--- src/rtl/multdiv_seq.sv ---
`default_nettype none
// ============================================================================
// Module   : multdiv_seq
// Purpose  : Operand latch, iteration counter and result capture sequencer
//            for the iterative multiply/divide datapaths.
// Revision : 1.0  initial release
// ============================================================================
module multdiv_seq #(
    parameter int WIDTH       = 32,
    parameter int MULT_CYCLES = 16,
    parameter int DIV_CYCLES  = 32
) (
    input  logic             clk,
    input  logic             reset_n,
    input  logic             ctrl_MULT,
    input  logic             ctrl_DIV,
    input  logic [WIDTH-1:0] data_operandA,
    input  logic [WIDTH-1:0] data_operandB,
    output logic [WIDTH-1:0] op_a,
    output logic [WIDTH-1:0] op_b,
    output logic [WIDTH-1:0] counter,
    input  logic [WIDTH-1:0] mult_product,
    input  logic             mult_overflow,
    input  logic [WIDTH-1:0] div_quotient,
    input  logic             div_exception,
    output logic [WIDTH-1:0] data_result,
    output logic             data_exception,
    output logic             data_resultRDY,
    output logic             busy
);

    localparam logic [WIDTH-1:0] c_MULT_END = WIDTH'(MULT_CYCLES);
    localparam logic [WIDTH-1:0] c_DIV_END  = WIDTH'(DIV_CYCLES);

    typedef enum logic [1:0] {
        S_IDLE  = 2'd0,
        S_MULT  = 2'd1,
        S_DIV   = 2'd2,
        S_DZERO = 2'd3
    } state_t;

    state_t           r_state;
    logic [WIDTH-1:0] r_op_a;
    logic [WIDTH-1:0] r_op_b;
    logic [WIDTH-1:0] r_counter;
    logic [WIDTH-1:0] r_result;
    logic             r_exception;
    logic             r_rdy;
    logic             r_busy;

    logic w_start;
    logic w_div_zero;

    assign w_start    = ctrl_MULT | ctrl_DIV;
    // Multiply has priority, so a simultaneous divide-by-zero request is ignored.
    assign w_div_zero = ~ctrl_MULT & ctrl_DIV & (data_operandB == '0);

    always_ff @(posedge clk or negedge reset_n) begin
        if (!reset_n) begin
            r_state     <= S_IDLE;
            r_op_a      <= '0;
            r_op_b      <= '0;
            r_counter   <= '0;
            r_result    <= '0;
            r_exception <= 1'b0;
            r_rdy       <= 1'b0;
            r_busy      <= 1'b0;
        end else begin
            r_rdy <= 1'b0;
            if (w_start) begin
                // A start always aborts whatever is running, including a terminal count.
                r_busy <= 1'b1;
                if (w_div_zero) begin
                    r_state <= S_DZERO;
                end else begin
                    r_op_a    <= data_operandA;
                    r_op_b    <= data_operandB;
                    r_counter <= '0;
                    r_state   <= ctrl_MULT ? S_MULT : S_DIV;
                end
            end else begin
                case (r_state)
                    S_MULT: begin
                        if (r_counter == c_MULT_END) begin
                            r_result    <= mult_product;
                            r_exception <= mult_overflow;
                            r_rdy       <= 1'b1;
                            r_busy      <= 1'b0;
                            r_state     <= S_IDLE;
                        end else begin
                            r_counter <= r_counter + 1'b1;
                        end
                    end
                    S_DIV: begin
                        if (r_counter == c_DIV_END) begin
                            r_result    <= div_quotient;
                            r_exception <= div_exception;
                            r_rdy       <= 1'b1;
                            r_busy      <= 1'b0;
                            r_state     <= S_IDLE;
                        end else begin
                            r_counter <= r_counter + 1'b1;
                        end
                    end
                    S_DZERO: begin
                        r_result    <= '0;
                        r_exception <= 1'b1;
                        r_rdy       <= 1'b1;
                        r_busy      <= 1'b0;
                        r_state     <= S_IDLE;
                    end
                    default: begin
                        r_busy <= 1'b0;
                    end
                endcase
            end
        end
    end

    assign op_a           = r_op_a;
    assign op_b           = r_op_b;
    assign counter        = r_counter;
    assign data_result    = r_result;
    assign data_exception = r_exception;
    assign data_resultRDY = r_rdy;
    assign busy           = r_busy;

endmodule
`default_nettype wire

--- config.mk ---
export PLATFORM = ihp-sg13g2
export DESIGN_NAME = multdiv_seq
export DESIGN_NICKNAME = d
export VERILOG_FILES = /design/src/rtl/multdiv_seq.sv
export SDC_FILE = /design/constraint.sdc
export NUM_CORES = 1
export LEC_CHECK = 0
export BUFFER_PORTS_ARGS = -buffer_cell sg13g2_buf_4
export CAP_MARGIN = 20
export CORE_ASPECT_RATIO = 0.8
export CORE_MARGIN = 17
export CORE_UTILIZATION = 35
export CTS_CLUSTER_SIZE = 5
export DETAILED_ROUTE_END_ITERATION = 6
export PLACE_DENSITY = 0.58
export SETUP_SLACK_MARGIN = 0.4
export SLEW_MARGIN = 25
export SYNTH_ARGS = -nofsm -noshare
export SYNTH_HDL_FRONTEND = slang
export SYNTH_SLANG_ARGS = --single-unit
--- constraint.sdc ---
create_clock -name clk -period 1.4 [get_ports clk]
set_input_delay 0.14 -clock clk [delete_from_list [all_inputs] [get_ports clk]]
set_output_delay 0.14 -clock clk [all_outputs]
set_load 0.05 [all_outputs]
==> results of run 1 <==
state kept, by name, summed over array words and instances, names as in the netlist:
signal          flops
counter            32
data_result        32
op_a               32
op_b               32
r_state             2
busy                1
data_exception      1
data_resultRDY      1
layout make-up:
type                    instances  area, um2
clock inverters                 5       27.2
multi-input cells             347       4360
clock buffers                  52       1530
fillers                      1392      10400
repair buffers                514       7730
inverters                      13       78.0
flip-flops and latches        133       6570
stage by stage:
stage	setup WS [ps]	TNS, ps	hold WS (ps)	cells	area, um2
after floorplan	60.8	0	196	534	11500
after global placement	-46.2	-1430	277	894	15900
after detailed placement	-104	-5000	279	894	15900
after CTS	-0.884	-0.884	1.32	1048	19500
after global routing	-171	-5330	5.03	1064	20300
final	-36.0	-396	16.8	1064	20300
power by group through the flow:
| stage | Clock (mW) | Combinational (mW) | Sequential (mW) |
|---|---|---|---|
| after floorplan | 0 | 0.335 | 6.31 |
| after global placement | 0 | 1.80 | 5.73 |
| after detailed placement | 0 | 1.82 | 5.74 |
| after CTS | 4.86 | 2.01 | 5.71 |
| after global routing | 5.05 | 2.19 | 5.74 |
| final | 4.82 | 2.09 | 5.71 |
layout by cell type (no fill, tap or decap), types with 12 or more instances in the layout:
master,n
mux2_1,65
dlygate4sd3_1,76
nor2_1,27
nand4_1,12
dfrbpq_1,101
xnor2_1,17
buf_8,86
dfrbpq_2,32
nand3_1,12
nor4_2,27
o21ai_1,52
nand2_2,14
a22oi_1,35
buf_16,31
inv_1,16
buf_4,249
buf_1,85
buf_2,39
nand2_1,28
worst max-delay path, delay by kind of cell, from the launching register on:
kind / cells / cell delay, ps
flip-flops: 1 / 190
AO/OA/AOI/OAI: 2 / 230
AND/OR/NAND/NOR: 3 / 420
buffers and inverters: 4 / 460
logic make-up after synthesis:
family	Yosys count
multiplexers	65
buffers and inverters	54
flip-flops	133
XOR/XNOR	17
AND/OR/NAND/NOR	162
AO/OA/AOI/OAI	103
routing by layer:
metal	up-vias	wire, um	GRT usage
Metal4	0	352	0
Metal1	3093	-	-
Metal3	82	14400	0.155
Metal2	2702	17800	0.221
Metal5	-	0	0
path summary, 6_finish.rpt:
check,depth (start not counted),to,startpoint
max,9,data_result[4],counter[0]
min reg2reg,2,data_result[1],data_result[1]
min,3,data_result[16],div_quotient[16]
max in group asynchronous,3,op_a[25],reset_n
min in group asynchronous,2,op_b[16],reset_n
max reg2reg,9,data_result[4],counter[0]
repair_timing:
action | 4_1_cts | 5_1_grt
hold buffers | 75 | 1
setup buffers | 22 | 15
hold endpoints to repair | 71 | 1
pin swaps | 36 | 17
gates resized for setup | 91 | 70
setup endpoints to repair | 141 | 147
==> flow_summary_export.csv, run 1 <==
group,metric,value,unit
detailed_routing,ant_nets,0,
job,drv_cap,0,
grt,gr-total-overflow,0,
clock_tree,cts_sinks,133,
setup_path,cp_slowest_cell,"dfrbpq_2",
grt,first_global_vias,6416,
setup_path,arrival,1660,ps
timing,drv_slew,0,
placement,port-buffer-count,264,
timing,worstMarginPinSlew,273,ps
power_and_ir_drop,finalPower,12.6,mW
synth,synth_cells,534,
setup_path,cp-end-kind,"register",
timing,fin_skew,4.84,ps
synth,ys_ff_latch,133,
detailed_routing,avgRoutedWirePerCell,30.6,um
synth,syn_nets,668,
run_status,violations,"max-fanout violations, negative setup slack",
power_and_ir_drop,switching_share,0.210,
grt,antenna_found_initial,0,
clock_tree,cts_buffers,49,
power_and_ir_drop,p_leak,889,nW
setup_path,critical_path.max_stage_delay,190,ps
timing,fmax,696,MHz
floorplan,core,30600,um2
synth,ys_seq_area_frac,0.591,
clock_tree,clockBufferDepth,3,
final_layout,area_delta_synth_final,84.2,%
synth,synth_compound_area_frac,0.0908,
timing,fin_ws,-36.0,ps
synth,synthSimpleGateAreaFrac,0.140,
timing,drv_fanout,1,
run_status,status,"finished with violations",
final_layout,final_util,0.662,
power_and_ir_drop,p_int,9.96,mW
detailed_routing,firstDrtPassIters,4,
synth,synth_comb_area_leader,"simple AND/OR/NAND/NOR gates",
placement,dpl.hpwl,24.3,mm
synth,synth_top_area_frac,0.591,
synth,synth_area,11000,um2
synth,yosysTopAreaCell,"dfrbpq_1",
detailed_routing,vias,5877,
setup_path,path_cells,"buf_2, nor4_2, nand4_1, buf_2, nor3_2, o21ai_1, buf_8, buf_16, o21ai_1",
placement,place_congestion,0.563,
setup_path,crit_path_start_kind,"register",
setup_path,path_class,"register to register",
clock_tree,clock-root-buffer,"buf_8",
grt,grt_pass1_wl,46.9,mm
synth,synth_most_common_cell,"dfrbpq_1",
power_and_ir_drop,power_frac_comb,0.165,
floorplan,die_h,193,um
power_and_ir_drop,pwr-share-clk,0.382,
synth,muxShareOfSynthArea,0.107,
timing,setup_violations,32,
floorplan,die_w,232,um
timing,relSlewSlack,0.891,
power_and_ir_drop,p_seq_frac,0.453,
synth,synth.area.top_cells,"dfrbpq_1, mux2_1, o21ai_1, a22oi_1, nand2_1",
setup_path,reg2reg_setup_slack,-40,ps
final_layout,drive_above_1_share,0.474,
power_and_ir_drop,power-per-cell-area,621,nW/um2
grt,gr-usage-all-layers,0.0921,
timing,final_hold_viol_count,0,
floorplan,start_util,0.360,
detailed_routing,drtIter0Drc,249,
detailed_routing,drc,0,
clock_tree,clk_pin_slew_worst_paths,30,ps
floorplan,num_rows,41,
clock_tree,htree_levels,5,
floorplan,die-area,44800,um2
clock_tree,cts_tree,"done",
setup_path,required,1630,ps
synth,yosys_warnings,1,
synth,syn_area_per_cell,20.6,um2
timing,rsz0062_at_grt,"true",
timing,min_period,1440,ps
detailed_routing,vias_per_cell,5.52,
power_and_ir_drop,p_sw,2.65,mW
setup_path,worstPathMaxFanout,8,
synth,synthFlopType,"dfrbpq_1",
synth,synth_cell_type_count,30,
floorplan,pin_count,265,
synth,synth.top_cells.by_count,"dfrbpq_1, mux2_1, o21ai_1, nand2_1, a22oi_1",
floorplan,nWellTaps,0,
worst_hold_path,hold_path_class,"input pin to register",
final_layout,nNetsFinal,1192,
clock_tree,clk_latency,370,ps
power_and_ir_drop,ir_drop,21.9,mV
final_layout,diodes,0,
grt,grt_max_degree,17,
detailed_routing,routed_wl,32.6,mm
timing,fin_crit_sh,1.03,
synth,synth_xor_area_frac,0.0224,
Power figures use the tool's default switching activity.
==> run 2, diff against run 1 <==
clock period = 1.8 ns   (was 1.4 ns; I/O delays follow)
==> flow_summary_export.csv, run 2 (same netlist as run 1, synthesis figures left out) <==
group,metric,value,unit
detailed_routing,routed_wl,31.2,mm
timing,drv_slew,0,
placement,place_inst,840,
clock_tree,clockBufferDepth,3,
timing,setup_violations,0,
grt,first_global_vias,6132,
power_and_ir_drop,ir_drop,10.8,mV
final_layout,diodes,0,
final_layout,final_cells,1017,
detailed_routing,wl_metal2,15.7,mm
detailed_routing,top_layer,"Metal5",
detailed_routing,metal3_wirelength,15.2,mm
setup_path,endpoint,"data_result[21]",
power_and_ir_drop,p_seq_frac,0.460,
timing,final.setup.tns,0,ps
floorplan,die_h,193,um
detailed_routing,drc,0,
final_layout,nFillCells,1463,
setup_path,cp-end-kind,"register",
floorplan,die_w,232,um
run_status,violations,"max-fanout violations",
clock_tree,clock-root-buffer,"buf_8",
setup_path,arrival,1760,ps
power_and_ir_drop,pwr-share-clk,0.384,
power_and_ir_drop,switching_share,0.209,
grt,grt_pass1_wl,45.8,mm
placement,port-buffer-count,264,
timing,fin_skew,3.74,ps
clock_tree,cts_buffers,49,
final_layout,mostFrequentLayoutCells,"buf_4, dfrbpq_1, buf_1, mux2_1, dlygate4sd3_1",
detailed_routing,firstDrtPassIters,6,
placement,pre_cts_ws,37.6,ps
clock_tree,cts_sinks,133,
final_layout,drive_above_1_share,0.428,
worst_hold_path,hold_path_class,"input pin to register",
job,drv_cap,0,
detailed_routing,dr_wl_metal4,355,um
floorplan,core,30600,um2
timing,finalHoldWorstSlack,22.9,ps
run_status,status,"finished with violations",
clock_tree,cts_tree,"done",
timing,final_hold_viol_count,0,
clock_tree,htree_levels,5,
final_layout,area_delta_synth_final,71.3,%
detailed_routing,vias,5697,
timing,fin_ws,278,ps
timing,drv_fanout,1,
setup_path,reg2reg_setup_slack,280,ps
setup_path,path_class,"register to register",
timing,fin_crit_sh,0.845,
detailed_routing,drtIter0Drc,283,
grt,gr-total-overflow,0,
floorplan,die-area,44800,um2
power_and_ir_drop,power_frac_comb,0.156,
detailed_routing,vias_per_cell,5.60,
grt,antenna_found_initial,0,
setup_path,crit_path_start_kind,"register",
timing,min_period,1520,ps
setup_path,setup.worst_path.start,"counter[26]",
final_layout,nNetsFinal,1147,
final_layout,final_common_cell,"buf_4",
power_and_ir_drop,power-per-cell-area,512,nW/um2
placement,dpl.hpwl,23.7,mm
timing,fmax,657,MHz
final_layout,final_util,0.616,
setup_path,worstPathMaxFanout,6,
timing,worstMarginPinSlew,282,ps
setup_path,required,2040,ps
placement,place_congestion,0.589,
power_and_ir_drop,p_sw,2.02,mW
power_and_ir_drop,p_int,7.64,mW
grt,grt_max_degree,17,
clock_tree,clk_latency,360,ps
floorplan,nWellTaps,0,
detailed_routing,ant_nets,0,
timing,rsz0062_at_grt,"true",
grt,gr-usage-all-layers,0.0899,
setup_path,r2r_end,"data_result[21]",
floorplan,num_rows,41,
floorplan,pin_count,265,
setup_path,r2r-start,"counter[26]",
timing,relSlewSlack,0.887,
setup_path,reg2regPathDepth,13,
clock_tree,clk_pin_slew_worst_paths,20,ps
power_and_ir_drop,p_leak,944,nW
floorplan,start_util,0.360,
detailed_routing,avgRoutedWirePerCell,30.7,um
==> run 2: power groups by stage <==
stage / logic, mW / registers (mW) / clock network, mW
CTS: 1.48 / 4.44 / 3.75
detailed placement: 1.38 / 4.46 / 0
global placement: 1.37 / 4.45 / 0
floorplan: 0.238 / 4.90 / 0
finish: 1.51 / 4.44 / 3.71
global route: 1.58 / 4.47 / 3.90
==> run 2: timing repair <==
action,4_1_cts,5_1_grt
setup buffers,31,28
endpoints found under the hold margin,58,4
gates resized for setup,38,76
pin swaps,20,48
hold buffers,59,4
setup endpoints to repair,47,93
==> run 2: per-layer routing <==
layer   vias up  track usage
Metal5        -            0
Metal4        4     0.000200
Metal3       70        0.161
Metal2     2623        0.203
Metal1     3000            -
==> run 2: cell type report <==
| class | count | area [um2] | area share |
|---|---|---|---|
| clock inverters | 5 | 27.2 | 0.00144 |
| inverters | 13 | 72.6 | 0.00384 |
| flip-flops and latches | 133 | 6550 | 0.347 |
| multi-input cells | 347 | 4260 | 0.226 |
| repair buffers | 469 | 6460 | 0.342 |
| clock buffers | 50 | 1510 | 0.0801 |
==> run 2: worst min-delay path by stage <==
stage | start | endpoint | slack (ps) | cells past startpoint
2_1_floorplan | ctrl_MULT | r_state[1] | 240 | 1
3_3_place_gp | data_result[12] | data_result[12] | 280 | 2
3_5_place_dp | data_result[12] | data_result[12] | 280 | 2
4_1_cts | data_operandB[17] | op_b[17] | 0.3 | 2
5_1_grt | data_operandB[14] | op_b[14] | 0.3 | 2
6_report | data_operandB[14] | op_b[14] | 20 | 2
==> run 2: worst max-delay path: stages (launching register included) <==
cell and delay [ps]:
dfrbpq_1 230, nor4_2 150, nand4_1 150, buf_2 120, nor3_2 90, o21ai_1 130, buf_1 100, buf_1 60
buf_1 70, buf_1 70, buf_1 70, buf_1 60, nand2_1 40, o21ai_1 50
==> run 2: through the flow <==
stage	power, mW	area (um2)
after floorplan	5.14	11000
after global placement	5.82	15000
after detailed placement	5.84	15100
after CTS	9.67	18100
after global routing	9.94	18900
final	9.66	18900
==> run 3, diff against run 2 <==
ABC_AREA = 1   (was not set)
clock period = 1.4 ns   (was 1.8 ns; I/O delays follow)
==> flow_summary_export.csv, run 3 <==
group,metric,value,unit
final_layout,nNetsFinal,1306,
timing,setup_violations,0,
power_and_ir_drop,p_seq_frac,0.446,
floorplan,die_w,231,um
placement,dpl.hpwl,23.8,mm
timing,rsz0062_at_grt,"true",
floorplan,num_rows,41,
clock_tree,clock-root-buffer,"buf_8",
final_layout,drive_above_1_share,0.458,
synth,syn_area_per_cell,17.4,um2
synth,yosysTopAreaCell,"dfrbpq_1",
timing,final_hold_viol_count,0,
power_and_ir_drop,p_int,10.1,mW
setup_path,path_class,"register to register",
power_and_ir_drop,power-per-cell-area,639,nW/um2
synth,muxShareOfSynthArea,0.0532,
detailed_routing,avgRoutedWirePerCell,27.2,um
synth,synth.top_cells.by_count,"dfrbpq_1, nor2_1, a21oi_1, inv_1, nand2_1",
floorplan,start_util,0.358,
timing,fin_crit_sh,1.00,
placement,place_congestion,0.610,
setup_path,reg2reg_setup_slack,0.5,ps
setup_path,required,1650,ps
synth,synthSimpleGateAreaFrac,0.190,
power_and_ir_drop,ir_drop,9.27,mV
grt,grt_pass1_wl,46.9,mm
final_layout,final_util,0.667,
clock_tree,cts_buffers,49,
floorplan,die_h,192,um
clock_tree,clk_pin_slew_worst_paths,30,ps
timing,min_period,1400,ps
power_and_ir_drop,pwr-share-clk,0.373,
floorplan,die-area,44400,um2
placement,port-buffer-count,264,
final_layout,final_common_cell,"buf_4",
setup_path,cp-end-kind,"register",
floorplan,core,30500,um2
floorplan,nWellTaps,0,
synth,synth_most_common_cell,"dfrbpq_1",
power_and_ir_drop,p_leak,873,nW
synth,ys_seq_area_frac,0.597,
synth,synth_xor_area_frac,0,
clock_tree,htree_levels,5,
setup_path,worstPathMaxFanout,4,
timing,drv_fanout,1,
setup_path,arrival,1640,ps
grt,grt_max_degree,17,
detailed_routing,vias_per_cell,5.32,
detailed_routing,drtIter0Drc,236,
synth,yosys_warnings,1,
final_layout,nFillCells,1380,
synth,syn_nets,761,
detailed_routing,firstDrtPassIters,4,
detailed_routing,ant_nets,0,
detailed_routing,drc,0,
power_and_ir_drop,switching_share,0.222,
worst_hold_path,hold_path_class,"input pin to register",
timing,final.setup.tns,0,ps
synth,synth_cells,627,
power_and_ir_drop,power_frac_comb,0.181,
job,drv_cap,0,
final_layout,mostFrequentLayoutCells,"buf_4, buf_1, dfrbpq_1, dlygate4sd3_1, nor2_1",
grt,gr-usage-all-layers,0.0920,
synth,ys_ff_latch,133,
synth,synth_comb_area_leader,"simple AND/OR/NAND/NOR gates",
synth,synth_area,10900,um2
clock_tree,cts_tree,"done",
detailed_routing,routed_wl,32.1,mm
detailed_routing,vias,6280,
synth,synth_cell_type_count,28,
grt,antenna_found_initial,0,
synth,synth_compound_area_frac,0.105,
run_status,violations,"max-fanout violations",
synth,synth.area.top_cells,"dfrbpq_1, nor2_1, a21oi_1, mux2_1, a22oi_1",
clock_tree,clk_latency,370,ps
timing,worstMarginPinSlew,268,ps
synth,synth_top_area_frac,0.597,
timing,drv_slew,0,
timing,finalHoldWorstSlack,18.1,ps
timing,fmax,715,MHz
final_layout,area_delta_synth_final,86.5,%
timing,fin_skew,5.00,ps
floorplan,pin_count,265,
run_status,status,"finished with violations",
synth,synthFlopType,"dfrbpq_1",
final_layout,diodes,0,
setup_path,crit_path_start_kind,"register",
grt,gr-total-overflow,0,
clock_tree,cts_sinks,133,
clock_tree,clockBufferDepth,3,
power_and_ir_drop,p_sw,2.89,mW
grt,first_global_vias,6692,
timing,relSlewSlack,0.893,
run 3: what timing repair did:
item | CTS | global route
endpoints found under the setup margin | 126 | 138
pin swaps | 23 | 31
gates resized for setup | 55 | 99
setup buffers | 27 | 29
hold endpoints to repair | 87 | 1
hold buffers | 96 | 1
run 3: routing by layer:
metal	up-vias	track usage	wire length (um)
Metal1	3312	-	-
Metal2	2901	0.223	17500
Metal3	67	0.153	14300
Metal4	0	0	376
Metal5	-	0	0
run 3: path summary, 6_finish.rpt:
| path | to | cells after the start | start |
|---|---|---|---|
| min in group asynchronous | op_a[22] | 2 | reset_n |
| worst min-delay path | data_result[28] | 3 | mult_product[28] |
| worst max register to register | counter[30] | 13 | counter[3] |
| worst max-delay path | counter[30] | 13 | counter[3] |
| worst min register to register | data_exception | 2 | data_exception |
| max in group asynchronous | counter[17] | 4 | reset_n |
run 3: through the flow:
stage          power [mW]  std cells  instance area [um2]  worst slack, ps
2_1_floorplan        6.89        627                11500             30.3
3_3_place_gp         7.85        968                15700             -121
3_5_place_dp         7.87        968                15700             -126
4_1_cts              13.0       1151                19400             15.9
5_1_grt              13.4       1181                20300             -129
6_report             13.0       1181                20300            0.517
run 3: worst max-delay path, cell delays in order, from the launching register on:
cell and delay (ps):
dfrbpq_2 200, nand2_2 50, nor3_2 80, nand2_2 90
nor2_2 80, inv_2 60, nor2_2 70, nand4_1 150
nor2_2 120, and2_1 120, nand3_1 100, nand2_1 60
nand2_1 50, nor2_1 50
run 3: cell families (layout without fill, tap and decap cells):
group	count (synthesis)	in the layout
and+or+nand+nor	251	251
DFF	133	133
AOI/OAI and AO/OA	119	119
buffers and inverters	92	646
muxes	32	32
run 3: power by group through the flow:
stage	logic [mW]	clock network, mW	registers [mW]
after floorplan	0.397	0	6.49
after global placement	2.04	0	5.81
after detailed placement	2.05	0	5.82
after CTS	2.26	4.90	5.79
after global routing	2.47	5.12	5.82
final	2.35	4.85	5.80
run 3: layout make-up:
type	count	area (um2)	area share
repair buffers	522	7510	0.369
flip-flops and latches	133	6580	0.323
multi-input cells	402	4220	0.207
clock buffers	55	1550	0.0761
inverters	64	463	0.0227
clock inverters	5	27.2	0.00134
